### config.mk
export PLATFORM = asap7
export DESIGN_NAME = if_fetch_ctrl
export DESIGN_NICKNAME = d
export VERILOG_FILES = /design/src/rtl/if_fetch_ctrl_pkg.sv /design/src/rtl/if_fetch_queue.sv /design/src/rtl/if_fetch_ctrl.sv
export SDC_FILE = /design/constraint.sdc
export NUM_CORES = 1
export LEC_CHECK = 0
export ABC_AREA = 1
export BUFFER_PORTS_ARGS = -buffer_cell BUFx3_ASAP7_75t_R
export CELL_PAD_IN_SITES_DETAIL_PLACEMENT = 1
export CELL_PAD_IN_SITES_GLOBAL_PLACEMENT = 1
export CORE_MARGIN = 1
export CORE_UTILIZATION = 43
export CORNER = WC
export DETAILED_ROUTE_END_ITERATION = 8
export PLACE_DENSITY_LB_ADDON = 0.1
export SYNTH_ARGS = -nofsm -noshare
export SYNTH_HDL_FRONTEND = slang
export SYNTH_SLANG_ARGS = --single-unit
### constraint.sdc
# times in ps, capacitances in fF
create_clock -name clk -period 570 [get_ports clk]
set_clock_uncertainty 15 [all_clocks]
set_input_delay 0 -clock clk [delete_from_list [all_inputs] [get_ports clk]]
set_output_delay 0 -clock clk [all_outputs]
set_load 5 [all_outputs]
### src/rtl/if_fetch_ctrl_pkg.sv
// Fetch-controller configuration macros, state encoding and PC legality helper.
// Shared by if_fetch_ctrl, if_fetch_queue and anything that drives them.
`ifndef IF_FETCH_CTRL_CFG
`define IF_FETCH_CTRL_CFG
`define XLEN 32
`define BOOT_IT_ADDR 32'h0000_1000
`define IT_RAM_DEPTH 32'h0000_0400
`define WRITE_ENABLE 1'b1
`define FETCH_Q_DEPTH 2
`endif

package if_fetch_ctrl_pkg;

  localparam int unsigned XW = `XLEN;

  typedef enum logic [1:0] {
    IF_IDLE = 2'd0,
    IF_RUN  = 2'd1,
    IF_HALT = 2'd2
  } if_state_e;

  localparam logic [XW-1:0] PC_LIMIT =
    XW'(`BOOT_IT_ADDR + `IT_RAM_DEPTH);

  function automatic logic pc_legal(input logic [XW-1:0] a);
    return (a[1:0] == 2'b00) && (a < PC_LIMIT);
  endfunction

endpackage

### src/rtl/if_fetch_queue.sv
// Small synchronous FIFO holding {instruction, pc} entries for decode.
// Flush has priority over push and pop; head is combinational.
module if_fetch_queue
  import if_fetch_ctrl_pkg::*;
#(
  parameter int DEPTH = 2,
  parameter int W     = 64,
  localparam int AW   = $clog2(DEPTH),
  localparam int CW   = AW + 1
) (
  input  logic          clk,
  input  logic          rst_n,
  input  logic          i_push,
  input  logic          i_pop,
  input  logic          i_flush,
  input  logic [W-1:0]  i_din,
  output logic [CW-1:0] o_count,
  output logic [W-1:0]  o_head
);

  localparam logic [CW-1:0] FULL = CW'(DEPTH);

  logic [W-1:0]  r_mem [DEPTH];
  logic [AW-1:0] r_rd;
  logic [AW-1:0] r_wr;
  logic [CW-1:0] r_cnt;

  always_ff @(posedge clk or negedge rst_n) begin
    if (!rst_n) begin
      r_rd  <= '0;
      r_wr  <= '0;
      r_cnt <= '0;
    end else if (i_flush) begin
      r_rd  <= '0;
      r_wr  <= '0;
      r_cnt <= '0;
    end else begin
      if (i_push) r_wr <= r_wr + 1'b1;
      if (i_pop)  r_rd <= r_rd + 1'b1;
      r_cnt <= r_cnt + CW'(i_push) - CW'(i_pop);
    end
  end

  always_ff @(posedge clk) begin
    if (i_push && !i_flush) r_mem[r_wr] <= i_din;
  end

  // The issue rule reserves a slot per request, so this never fires.
  always_ff @(posedge clk) begin
    if (rst_n && i_push && !i_pop && !i_flush)
      assert (r_cnt != FULL);
  end

  assign o_count = r_cnt;
  assign o_head  = r_mem[r_rd];

endmodule

### src/rtl/if_fetch_ctrl.sv
// Instruction-fetch controller: PC advance, IT RAM issue, decode queue.
// Optional IF_FETCH_PERF_EN adds handshake and stall counters.
module if_fetch_ctrl
  import if_fetch_ctrl_pkg::*;
#(
  parameter int QDEPTH  = `FETCH_Q_DEPTH,
  parameter int INST_W  = 32,
  parameter int PC_STEP = 4
) (
  input  logic              clk,
  input  logic              rst,
  input  logic [`XLEN-1:0]  pc_addr,
  output logic              pc_write_flag,
  output logic [`XLEN-1:0]  pc_write_addr,
  output logic              imem_req,
  output logic [`XLEN-1:0]  imem_addr,
  input  logic [INST_W-1:0] imem_rdata,
  input  logic              redirect_en,
  input  logic [`XLEN-1:0]  redirect_addr,
  output logic              id_valid,
  input  logic              id_ready,
  output logic [INST_W-1:0] id_inst,
  output logic [`XLEN-1:0]  id_pc,
  output logic              fetch_fault
`ifdef IF_FETCH_PERF_EN
  ,
  output logic [31:0]       perf_fetch_cnt,
  output logic [31:0]       perf_stall_cnt
`endif
);

  localparam int CW = $clog2(QDEPTH) + 1;
  localparam int OW = CW + 1;
  localparam int EW = INST_W + XW;
  localparam logic [XW-1:0] STEP = XW'(PC_STEP);

  if_state_e       r_state;
  if_state_e       w_next;
  logic            r_epoch;
  logic            r_inflight;
  logic            r_tag;
  logic [XW-1:0]   r_req_pc;

  logic [CW-1:0]   w_cnt;
  logic [EW-1:0]   w_head;
  logic            w_nonempty;
  logic            w_redir;
  logic            w_valid;
  logic            w_pop;
  logic            w_push;
  logic [OW-1:0]   w_occ;
  logic            w_try;
  logic            w_pc_ok;
  logic            w_issue;

  assign w_nonempty = (w_cnt != '0);
  // Redirects are ignored in the post-reset settle cycle.
  assign w_redir    = redirect_en && (r_state != IF_IDLE);
  assign w_valid    = w_nonempty && !redirect_en;
  assign w_pop      = w_valid && id_ready;
  assign w_occ      = OW'(w_cnt) + OW'(r_inflight) - OW'(w_pop);
  assign w_try      = (r_state == IF_RUN) && !redirect_en &&
                      (w_occ < OW'(QDEPTH));
  assign w_pc_ok    = pc_legal(pc_addr);
  assign w_issue    = w_try && w_pc_ok;
  assign w_push     = r_inflight && (r_tag == r_epoch);

  always_comb begin
    w_next = r_state;
    unique case (r_state)
      IF_IDLE: w_next = IF_RUN;
      IF_RUN: begin
        if (redirect_en && !pc_legal(redirect_addr))
          w_next = IF_HALT;
        else if (w_try && !w_pc_ok)
          w_next = IF_HALT;
      end
      IF_HALT: begin
        if (redirect_en && pc_legal(redirect_addr))
          w_next = IF_RUN;
      end
      default: w_next = IF_IDLE;
    endcase
  end

  always_ff @(posedge clk or negedge rst) begin
    if (!rst) begin
      r_state    <= IF_IDLE;
      r_epoch    <= 1'b0;
      r_inflight <= 1'b0;
      r_tag      <= 1'b0;
      r_req_pc   <= '0;
    end else begin
      r_state    <= w_next;
      r_inflight <= w_issue;
      if (w_issue) begin
        r_tag    <= r_epoch;
        r_req_pc <= pc_addr;
      end
      if (w_redir) r_epoch <= ~r_epoch;
    end
  end

  if_fetch_queue #(
    .DEPTH (QDEPTH),
    .W     (EW)
  ) u_queue (
    .clk     (clk),
    .rst_n   (rst),
    .i_push  (w_push),
    .i_pop   (w_pop),
    .i_flush (w_redir),
    .i_din   ({imem_rdata, r_req_pc}),
    .o_count (w_cnt),
    .o_head  (w_head)
  );

  assign pc_write_flag = (w_redir || w_issue) ?
                         `WRITE_ENABLE : !`WRITE_ENABLE;
  assign pc_write_addr = w_redir ? redirect_addr :
                         w_issue ? pc_addr + STEP : '0;
  assign imem_req      = w_issue;
  assign imem_addr     = w_issue ? pc_addr : '0;
  assign id_valid      = w_valid;
  assign id_inst       = w_nonempty ? w_head[EW-1:XW] : '0;
  assign id_pc         = w_nonempty ? w_head[XW-1:0] : '0;
  assign fetch_fault   = (r_state == IF_HALT);

`ifdef IF_FETCH_PERF_EN
  logic [31:0] r_perf_fetch;
  logic [31:0] r_perf_stall;
  logic        w_stall;

  assign w_stall = (r_state == IF_RUN) && !w_valid;

  always_ff @(posedge clk or negedge rst) begin
    if (!rst) begin
      r_perf_fetch <= '0;
      r_perf_stall <= '0;
    end else begin
      if (w_pop && (r_perf_fetch != '1))
        r_perf_fetch <= r_perf_fetch + 32'd1;
      if (w_stall && (r_perf_stall != '1))
        r_perf_stall <= r_perf_stall + 32'd1;
    end
  end

  assign perf_fetch_cnt = r_perf_fetch;
  assign perf_stall_cnt = r_perf_stall;
`endif

endmodule

# Word-level counts from Yosys, hierarchy flattened
# Memories as Yosys holds them, arrays and structs flattened.
# Cells that the tools add are included.
# classes
n_lt_le_gt_ge	3
n_bitwise	1
eq_ne	5
muxes	17
reduce_logical	26
add_sub_neg	7
# op_table
operator	count
32-bit 2-to-1 mux	5
32-bit by 13-bit less-than comparator with 1-bit output (second input constant)	2
32-bit by 3-bit adder with 32-bit output (second input constant)	1
1-bit logical AND	13
2-bit 2-to-1 mux	4
2-bit nonzero test	4
1-bit 2-to-1 mux	7
2-bit zero test	3
2-bit one-hot mux with 3 select lines	1
1-bit zero test	4
2-bit by 1-bit adder with 3-bit output	1
3-bit by 2-bit less-than comparator with 1-bit output (second input constant)	1
3-bit by 1-bit inequality test with 1-bit output (second input constant)	1
3-bit by 1-bit subtractor with 3-bit output	1
1-bit adder (second input constant)	2
2-bit by 1-bit adder with 2-bit output	1
2-bit by 1-bit equality test with 1-bit output (second input constant)	1
2-bit equality test (second input constant)	1
2-bit by 1-bit inequality test with 1-bit output (second input constant)	1
2-bit AND reduction	1
2-bit by 1-bit subtractor with 2-bit output	1
1-bit equality test	1
1-bit logical OR	1
1-bit inverter	1
# word_totals
regBits	41
output_inout_bits	132
in_bits	100
wordCells	68
ram_bits	128
memories	1
# memory_table
name	words	width	read_ports	rd_clocked_by_memory_dff	write_ports	line_no	source
u_queue.r_mem	2	64	1	0	1	if_fetch_queue.sv:23	logic [W-1:0] r_mem [DEPTH];

# Logic depth before layout (Yosys ltp)
# Gate-level depths: netlist of the first run.
# logic_depth
depth_word	10
depth_mapped	10
mapped_depth_nobuf	9

# Hierarchy
# From an unflattened synthesis of the first run, not the netlist that was laid out.
# unflattened
cells_unflattened	1027
hier_area_um2	128.231
# by_module_without_submodules
mod	cells_per_inst	n_inst	seq_area_each_um2	area_each_um2
if_fetch_queue	646	1	38.841	84.243
if_fetch_ctrl	381	1	14.026	43.988

# Worst setup path before layout of the first run
# No wires, ideal clock.
# synth_timing
path_kind	register to register
from	register u_queue.r_cnt[1] (netlist: u_queue.o_count[1])
to	register r_inflight
setup_time_ps	47.7
arrival_time_ps	398.9
required_ps	507.3
n_path_buf	2
path_stages_with_launch	9
synth_period_minus_slack_ps	461.6
slack_ps	108.4
path_cell_list	DFFASRHQNx1 > AOI21x1 > AOI21x1 > OAI21x1 > AND2x4 > NAND2x2 > BUFx12f > BUFx12f > INVx1
# synth_via
elab_chain_len	7
elab_cells_between_ends	8
cone_classes	add/sub (2); order compare (1); reduce/logical (5)
# synth_rtl
element	line_no	source
from (decl)	if_fetch_queue.sv:26	logic [CW-1:0] r_cnt;
from (signal assigned)	if_fetch_queue.sv:40	r_cnt <= r_cnt + CW'(i_push) - CW'(i_pop);
2-bit nonzero test	if_fetch_ctrl.sv:56	assign w_nonempty = (w_cnt != '0);
1-bit logical AND	if_fetch_ctrl.sv:59	assign w_valid = w_nonempty && !redirect_en;
named net id_valid	if_fetch_ctrl.sv:20	output logic id_valid,
1-bit logical AND	if_fetch_ctrl.sv:60	assign w_pop = w_valid && id_ready;
3-bit by 1-bit subtractor with 3-bit output	if_fetch_ctrl.sv:61	assign w_occ = OW'(w_cnt) + OW'(r_inflight) - OW'(w_pop);
3-bit by 2-bit less-than comparator with 1-bit output	if_fetch_ctrl.sv:63	(w_occ < OW'(QDEPTH));
1-bit logical AND	if_fetch_ctrl.sv:62	assign w_try = (r_state == IF_RUN) && !redirect_en &&
1-bit logical AND	if_fetch_ctrl.sv:65	assign w_issue = w_try && w_pc_ok;
named net imem_req	if_fetch_ctrl.sv:15	output logic imem_req,
to (signal assigned)	if_fetch_ctrl.sv:95	r_inflight <= w_issue;
to (decl)	if_fetch_ctrl.sv:40	logic r_inflight;
# The timed path passes the listed nets, and every way through them passes these cells.
# A chain may end at the register's enable or synchronous reset.

# Worst setup path in the final report of the first run
# layout_timing
from	register u_queue.r_cnt[0] (netlist: u_queue.o_count[0])
to	output pc_write_addr[8]
# layout_via
elab_chain_len	9
elab_cells_between_ends	10
cone_classes	add/sub (2); order compare (1); mux (2); reduce/logical (5)
# layout_rtl
element	line_no	source
parallel branches: the longest is 3 deep, another holds 2-bit by 1-bit adder with 3-bit output	n/a	
3-bit by 1-bit subtractor with 3-bit output *	if_fetch_ctrl.sv:61	
3-bit by 2-bit less-than comparator with 1-bit output *	if_fetch_ctrl.sv:63	
1-bit logical AND *	if_fetch_ctrl.sv:62	
1-bit logical AND *	if_fetch_ctrl.sv:65	
32-bit 2-to-1 mux *	if_fetch_ctrl.sv:121	w_issue ? pc_addr + STEP : '0;
32-bit 2-to-1 mux *	if_fetch_ctrl.sv:120	assign pc_write_addr = w_redir ? redirect_addr :
to (decl)	if_fetch_ctrl.sv:14	output logic [`XLEN-1:0] pc_write_addr,
# Every way passes the cells marked *.

==> impl_results.md, run 1 <==
* Measured slew at the worst slew-check pin at 241.2 ps
* Synth Cell Area at 128.4 µm²
* Worst-path clk slew at 26 ps
* Worst r2r src: r_epoch
* Min-delay src: pc_addr[18]
* IO Pins at 232
* Antenna Cells at 0
* RR Endpoint: u_queue.r_mem[0][47]
* # rows at 63
* Max transition margin at 24.63%
* Pwr/cell area at 6546 nW/µm²
* Non-Filler Instances at 1594
* Run status: finished, final reports clean
* Core footprint at 293.0 µm²
* CP dominant cell by count: AOI21x1
* Worst Hold Class: primary input to flop
* Setup CP Type: flop to output port
* P&R area growth vs syn at 30.98%
* GRT Residual Overflow at 0
* Final Power at 1.101 mW
* Port Buffer Count at 210
* Post-synthesis sequential area ratio at 41.16%
* Cells after Synth at 1027
* Commonest non-fill, non-tap cell in the layout: BUFx2
* Setup TNS at 0 ps
* Die X at 19.28 µm
* Share of layout cells above drive strength 1 at 46.53%
* Synthesized flop and latch total at 169
* Cells after DPL at 1297
* First-pass GRT wire length at 4691 µm
* Max-cap violations at 0
* Tcrit/Tclk final at 95.09%
* Clock period minus worst slack at 542.0 ps
* Worst reg2reg path depth at 9
* Worst reg-to-reg setup slack at 58 ps
* Hold Path Sink: r_tag
* DRC at 0
* Largest net degree at the start of global routing at 92
* Worst skew pair latency at 124 ps
* RSZ-0062 raised after global routing: no
* Clock Path Buffers at 2
* Final wirelength at 2951 µm
* Place WS at 96.38 ps
* Post-route ant nets at 0
* Nets at 1556
* Hold Path Cell Cnt at 8
* Sink Count at 169
* VDD IR max at 2.613 mV
* DR vias at 9545
* Vias in the first global route at 9679
* Final hold slack at 5.412 ps
* PnR worst setup slack at 27.97 ps
* Critical-path top delay cell: DFFASRHQNx1
* DR iter-0 viols at 174
* Via density at 5.988
* Crit start category: flop
* Syn avg cell area at 0.1251 µm²
* Gpl congestion at 0.5533
* Static Leak at 2305 nW
* Unique masters post-synth at 34
* Setup Viol. Count Final at 0
* WP data arrival at 527 ps
* Worst path max stage delay at 127 ps
* Die area at 371.8 µm²
* CTS tree: done
* CTS buffer count at 17
* Worst-path fanout max at 15
* Post-DR wirelength/cell at 1.851 µm
* Max-slew violations at 0
* GR Util All Layers at 9.768%
* Yosys warns at 1
* First-pass DRT Iterations at 3
* H-tree depth at 4
* HPWL after DPL at 1804 µm
* Hold Violations, Final at 0
* Max Clock Freq at 1.845 GHz
* Die height at 19.28 µm
* Root buffer cell: BUFx4
* Critical Path Sink Type: output port
* Critical Path, Cell by Cell: AOI21x1 -> AOI21x1 -> OAI21x1 -> AND2x4 -> NAND2x2 -> BUFx6f -> OAI22x1 -> BUFx3
* Req. time, crit path at 555 ps
* Initial Utilization at 43.83%
* Most frequent cells in the layout: BUFx2 (272), BUFx3 (212), NOR2x1 (170), INVx1 (132), DFFHQNx1 (128)
## sequential cells by signal, summed over array words and instances (netlist names)
signal and flops:
u_queue.r_wr 1, u_queue.o_count 2, r_state 2, r_tag 1
r_req_pc 32, u_queue.r_mem 128, r_inflight 1, r_epoch 1
u_queue.r_rd 1
## worst max-delay path: cells and delay by family, from the launching register on
family / cells / cell delay, ps
buf+inv: 2 / 89
flops: 1 / 127
compound gates: 4 / 124
simple gates: 2 / 56
## cells in the mapped netlist
cell type,number,share of area [%]
AND4x1,1,0.079
BUFx6f,10,1.1
TIELOx1,1,0.034
AO31x2,1,0.18
AOI21x1,5,0.45
INVx4,1,0.068
BUFx3,9,0.61
AO21x2,27,2.1
OAI22x1,9,1.0
NOR2x2,1,0.11
INVx1,132,4.5
XOR2x2,8,1.0
AND2x2,45,3.1
BUFx4f,1,0.091
DFFHQNx1,128,29
AO21x1,104,7.1
INVx2,1,0.045
OA211x2,64,5.8
NAND2x1,87,5.9
NOR3x1,3,0.37
DFFASRHQNx1,41,12
NAND2x2,1,0.11
OA21x2,2,0.16
TIEHIx1,1,0.034
OAI21x1,34,3.1
BUFx12f,10,2.0
XNOR2x2,1,0.12
AND3x2,1,0.079
NOR2x1,170,12
AND2x4,2,0.23
NAND3x1,7,0.87
BUFx2,116,6.6
AND3x1,2,0.14
INVx3,1,0.057
## worst max-delay path by stage
stage,start,end
after CTS,u_queue.o_count[0],id_pc[25]
after detailed placement,u_queue.o_count[0],r_req_pc[14]
after floorplan,u_queue.o_count[1],r_inflight
final,u_queue.o_count[0],pc_write_addr[8]
after global routing,u_queue.o_count[0],pc_write_addr[8]
after global placement,u_queue.o_count[0],r_req_pc[14]
## area by class of cell
type	instances	area, µm²
clock buffers	21	4.753
tie cells	62	2.712
flip-flops and latches	169	52.87
fillers	2257	124.8
inverters	135	5.992
clock inverters	10	2.100
multi-input cells	575	56.05
well taps	126	3.674
repair buffers	496	40.08
## per-stage QoR
| step | area (µm²) | util [%] |
|---|---|---|
| 4_1_cts | 168.2 | 57.41 |
| 2_1_floorplan | 131.1 | - |
| 3_5_place_dp | 141.8 | 48.39 |
| 6_report | 168.2 | 57.41 |
| 5_1_grt | 168.2 | 57.41 |
| 3_3_place_gp | 141.8 | 48.39 |
## cells by family after synthesis
logic type	after synthesis	share of synthesized area, %
AND/OR/NAND/NOR	320	22.57
buffers and inverters	281	15.13
AO/OA/AOI/OAI	246	19.95
flip-flops	169	41.16
XOR/XNOR	9	1.124
other	2	0.06811
## per-layer routing
| layer | wire length (µm) | part of all wire (%) | track usage [%] | vias to the layer above |
|---|---|---|---|---|
| M6 | 0 | 0 | 0 | 0 |
| M4 | 294 | 10 | 4.692 | 118 |
| M3 | 1455 | 49 | 20.67 | 425 |
| M1 | - | - | - | 3939 |
| M7 | 0 | 0 | 0 | - |
| M2 | 1088 | 37 | 19.62 | 5063 |
| M5 | 113 | 3.8 | 2.659 | 0 |
## power breakdown
| group | leakage [nW] | total [mW] | internal [mW] | switching (mW) |
|---|---|---|---|---|
| logic | 1680 | 0.577 | 0.247 | 0.328 |
| clock network | 119 | 0.263 | 0.149 | 0.114 |
| registers | 503 | 0.261 | 0.255 | 0.00600 |
## repair_timing
action                     in CTS  in global routing
hold endpoints to repair      124                  0
pin swaps                       1                  0
setup endpoints to repair      24                 38
hold buffers                  261                  0
setup buffers                   5                  0
Power figures use the tool's default switching activity.
==> run 2, diff against run 1 <==
==> constraint.sdc (replaced) <==
# times in ps, capacitances in fF
create_clock -name clk -period 570 [get_ports clk]
set_clock_uncertainty 15 [all_clocks]
set_input_delay 57 -clock clk [delete_from_list [all_inputs] [get_ports clk]]
set_output_delay 57 -clock clk [all_outputs]
set_load 5 [all_outputs]
==> run 2 against run 1 <==
  * The flow now finishes with violations (negative setup slack)
  * Hold slack lost 2.8 ps
  * Non-clock buffer count shrank 104
  * Critical endpoint is now id_pc[9]
  * Combinational power shrank 1%
  * Setup slack lost 45 ps
  * Sequential cell count is the same
  * Sequential share of layout area grew 1.4 points
==> impl_results.md, run 2 (synthesis gave the netlist of run 1 again) <==
* Run status: finished, violations left (was finished, final reports clean)
* Violated checks: negative setup slack
* # rows at 63 (unchanged)
* RR Endpoint: u_queue.r_mem[1][32] (was u_queue.r_mem[0][47])
* Gpl congestion at 0.5509 (was 0.5533)
* Worst path max stage delay at 113 ps (was 127 ps)
* Register with the most flip-flops: u_queue.r_mem (unchanged)
* Setup Viol. Count Final at 52 (was 0)
* Cells after DPL at 1296 (was 1297)
* Die height at 19.28 µm (unchanged)
* Place WS at 68.08 ps (was 96.38 ps)
* IO Pins at 232 (unchanged)
* Comb pwr share at 53.2% (was 52.4%)
* Tcrit/Tclk final at 103.0% (was 95.09%)
* Setup CP Type: flop to output port (unchanged)
* Max transition margin at 34.11% (was 24.63%)
* Nets at 1452 (was 1556)
* WP data arrival at 515 ps (was 527 ps)
* Sw power at 0.4547 mW (was 0.4486 mW)
* CTS buffer count at 17 (unchanged)
* Vias in the first global route at 8844 (was 9679)
* VDD IR max at 2.608 mV (was 2.613 mV)
* DR iter-0 viols at 140 (was 174)
* Worst-path fanout max at 64 (was 15)
* Initial Utilization at 43.83% (unchanged)
* Critical Path, Cell by Cell: BUFx2 -> NAND2x1 -> BUFx10 -> OA211x2 -> BUFx3 (was AOI21x1 -> AOI21x1 -> OAI21x1 -> AND2x4 -> NAND2x2 -> BUFx6f -> OAI22x1 -> BUFx3)
* Post-DR wirelength/cell at 1.806 µm (was 1.851 µm)
* Die X at 19.28 µm (unchanged)
* Core footprint at 293.0 µm² (unchanged)
* First-pass DRT Iterations at 3 (unchanged)
* Most frequent cells in the layout: BUFx3 (214), NOR2x1 (170), BUFx2 (165), INVx1 (131), DFFHQNx1 (128) (was BUFx2 (272), BUFx3 (212), NOR2x1 (170), INVx1 (132), DFFHQNx1 (128))
* DR vias at 8937 (was 9545)
* Largest net degree at the start of global routing at 71 (was 92)
* Die area at 371.8 µm² (unchanged)
* DRC at 0 (unchanged)
* Reg power frac at 24.3% (was 23.7%)
* First-pass GRT wire length at 4236 µm (was 4691 µm)
* HPWL after DPL at 1781 µm (was 1804 µm)
* Clock Power Share at 22.5% (was 23.9%)
* Worst skew pair latency at 124 ps (about the same)
* Measured slew at the worst slew-check pin at 210.8 ps (was 241.2 ps)
* Clock Path Buffers at 2 (unchanged)
* H-tree depth at 4 (unchanged)
* RSZ-0062 raised after global routing: yes (was no)
* Layout Cell Area excl Fill at 161.1 µm² (was 168.2 µm²)
* Biggest regs: u_queue.r_mem (128), r_req_pc (32) (unchanged)
* Worst-path clk slew at 28 ps (was 26 ps)
* Worst reg2reg path depth at 8 (was 9)
* Worst r2r src: r_state[0] (was r_epoch)
* Commonest non-fill, non-tap cell in the layout: BUFx3 (was BUFx2)
* Global route hottest layer: M2 (was M3)
* Max reg flops at 128 (unchanged)
* Post-route ant nets at 0 (unchanged)
* Final hold slack at 2.621 ps (was 5.412 ps)
* Root buffer cell: BUFx4 (unchanged)
* Worst Hold Class: primary input to async pin (was primary input to flop)
* P&R area growth vs syn at 25.39% (was 30.98%)
* Antenna Cells at 0 (unchanged)
* Crit start category: flop (unchanged)
* Switching Share at 42.38% (was 40.74%)
* Hold Violations, Final at 0 (unchanged)
* Max Clock Freq at 1.703 GHz (was 1.845 GHz)
* Internal at 0.6160 mW (was 0.6503 mW)
* PnR worst setup slack at -17.23 ps (was 27.97 ps)
* Req. time, crit path at 498 ps (was 555 ps)
* Critical-path top delay cell: DFFASRHQNx1 (unchanged)
* GR Util All Layers at 8.719% (was 9.768%)
* Port Buffer Count at 210 (unchanged)
* Max-slew violations at 0 (unchanged)
* Share of layout cells above drive strength 1 at 42.56% (was 46.53%)
* Static Leak at 2190 nW (was 2305 nW)
* CTS tree: done (unchanged)
* Worst reg-to-reg setup slack at 49 ps (was 58 ps)
* Max-cap violations at 0 (unchanged)
* Clock period minus worst slack at 587.2 ps (was 542.0 ps)
* M2 Track Usage GR at 18.85% (was 19.62%)
* M3 usage at 17.12% (was 20.67%)
* Via density at 5.994 (was 5.988)
* Grt M4 use at 4.384% (was 4.692%)
* Non-Filler Instances at 1491 (was 1594)
* Pwr/cell area at 6662 nW/µm² (was 6546 nW/µm²)
* Area after DPL at 141.7 µm² (was 141.8 µm²)
* Critical Path Sink Type: output port (unchanged)
* Final wirelength at 2693 µm (was 2951 µm)
* Final Power at 1.073 mW (was 1.101 mW)
* Sink Count at 169 (unchanged)
* GRT Residual Overflow at 0 (unchanged)
[run 2: cell types whose count changed in the layout (fill, tap and decap cells not counted), moves of 2 or more]
cell / delta
INVx3: -2
BUFx24: -3
BUFx2: -107
BUFx3: +2
CKINVDCx8: +5
BUFx4f: +2
BUFx5: -3
[run 2: per-stage QoR]
step           utilization, %  TNS [ps]
2_1_floorplan               -         0
3_3_place_gp            48.38         0
3_5_place_dp            48.38         0
4_1_cts                 54.42    -81.54
5_1_grt                 54.96     -1910
6_report                54.96    -417.6
[run 2: power groups by stage]
stage | sequential (mW) | clock [mW] | combinational, mW
global route | 0.261 | 0.254 | 0.593
floorplan | 0.268 | 0 | 0.462
finish | 0.261 | 0.242 | 0.571
detailed placement | 0.272 | 0 | 0.553
CTS | 0.261 | 0.246 | 0.570
global placement | 0.271 | 0 | 0.553
[run 2: routing by layer]
metal  part of all wire (%)  wire [µm]
M6                        0          0
M4                       10        272
M5                      3.6         98
M2                       40       1065
M7                        0          0
M3                       47       1256
[run 2: repair_timing]
| action | CTS | global route |
|---|---|---|
| endpoints found under the hold margin | 118 | 19 |
| cloned | 0 | 0 |
| pin swaps | 3 | 2 |
| hold buffers | 134 | 18 |
| setup buffers | 9 | 3 |
| endpoints found under the setup margin | 79 | 88 |
[run 2: area by class of cell]
type,instances,area [µm²]
multi-input combinational,575,56.05
fill,2177,132.0
clock buffer,19,3.601
sequential,169,52.87
clock inverter,13,3.353
tap,126,3.674
timing repair buffer,392,32.79
inverter,135,6.007
tie,62,2.712
[run 2: worst max-delay path by stage]
| stage | start | to | slack (ps) | cells after the start |
|---|---|---|---|---|
| 5_1_grt | u_queue.o_count[1] | id_pc[9] | -45 | 5 |
| 3_3_place_gp | u_queue.o_count[0] | pc_write_addr[8] | 76 | 8 |
| 4_1_cts | u_queue.o_count[1] | pc_write_addr[3] | -9 | 8 |
| 6_report | u_queue.o_count[1] | id_pc[9] | -17 | 5 |
| 2_1_floorplan | u_queue.o_count[1] | pc_write_addr[10] | 95 | 8 |
| 3_5_place_dp | u_queue.o_count[0] | r_req_pc[1] | 68 | 7 |
[run 2: worst max-delay path, delay by kind of cell (launching register included)]
| kind | cells | cell delay [ps] |
|---|---|---|
| compound gates | 1 | 96 |
| buf+inv | 3 | 129 |
| flops | 1 | 113 |
| simple gates | 1 | 16 |
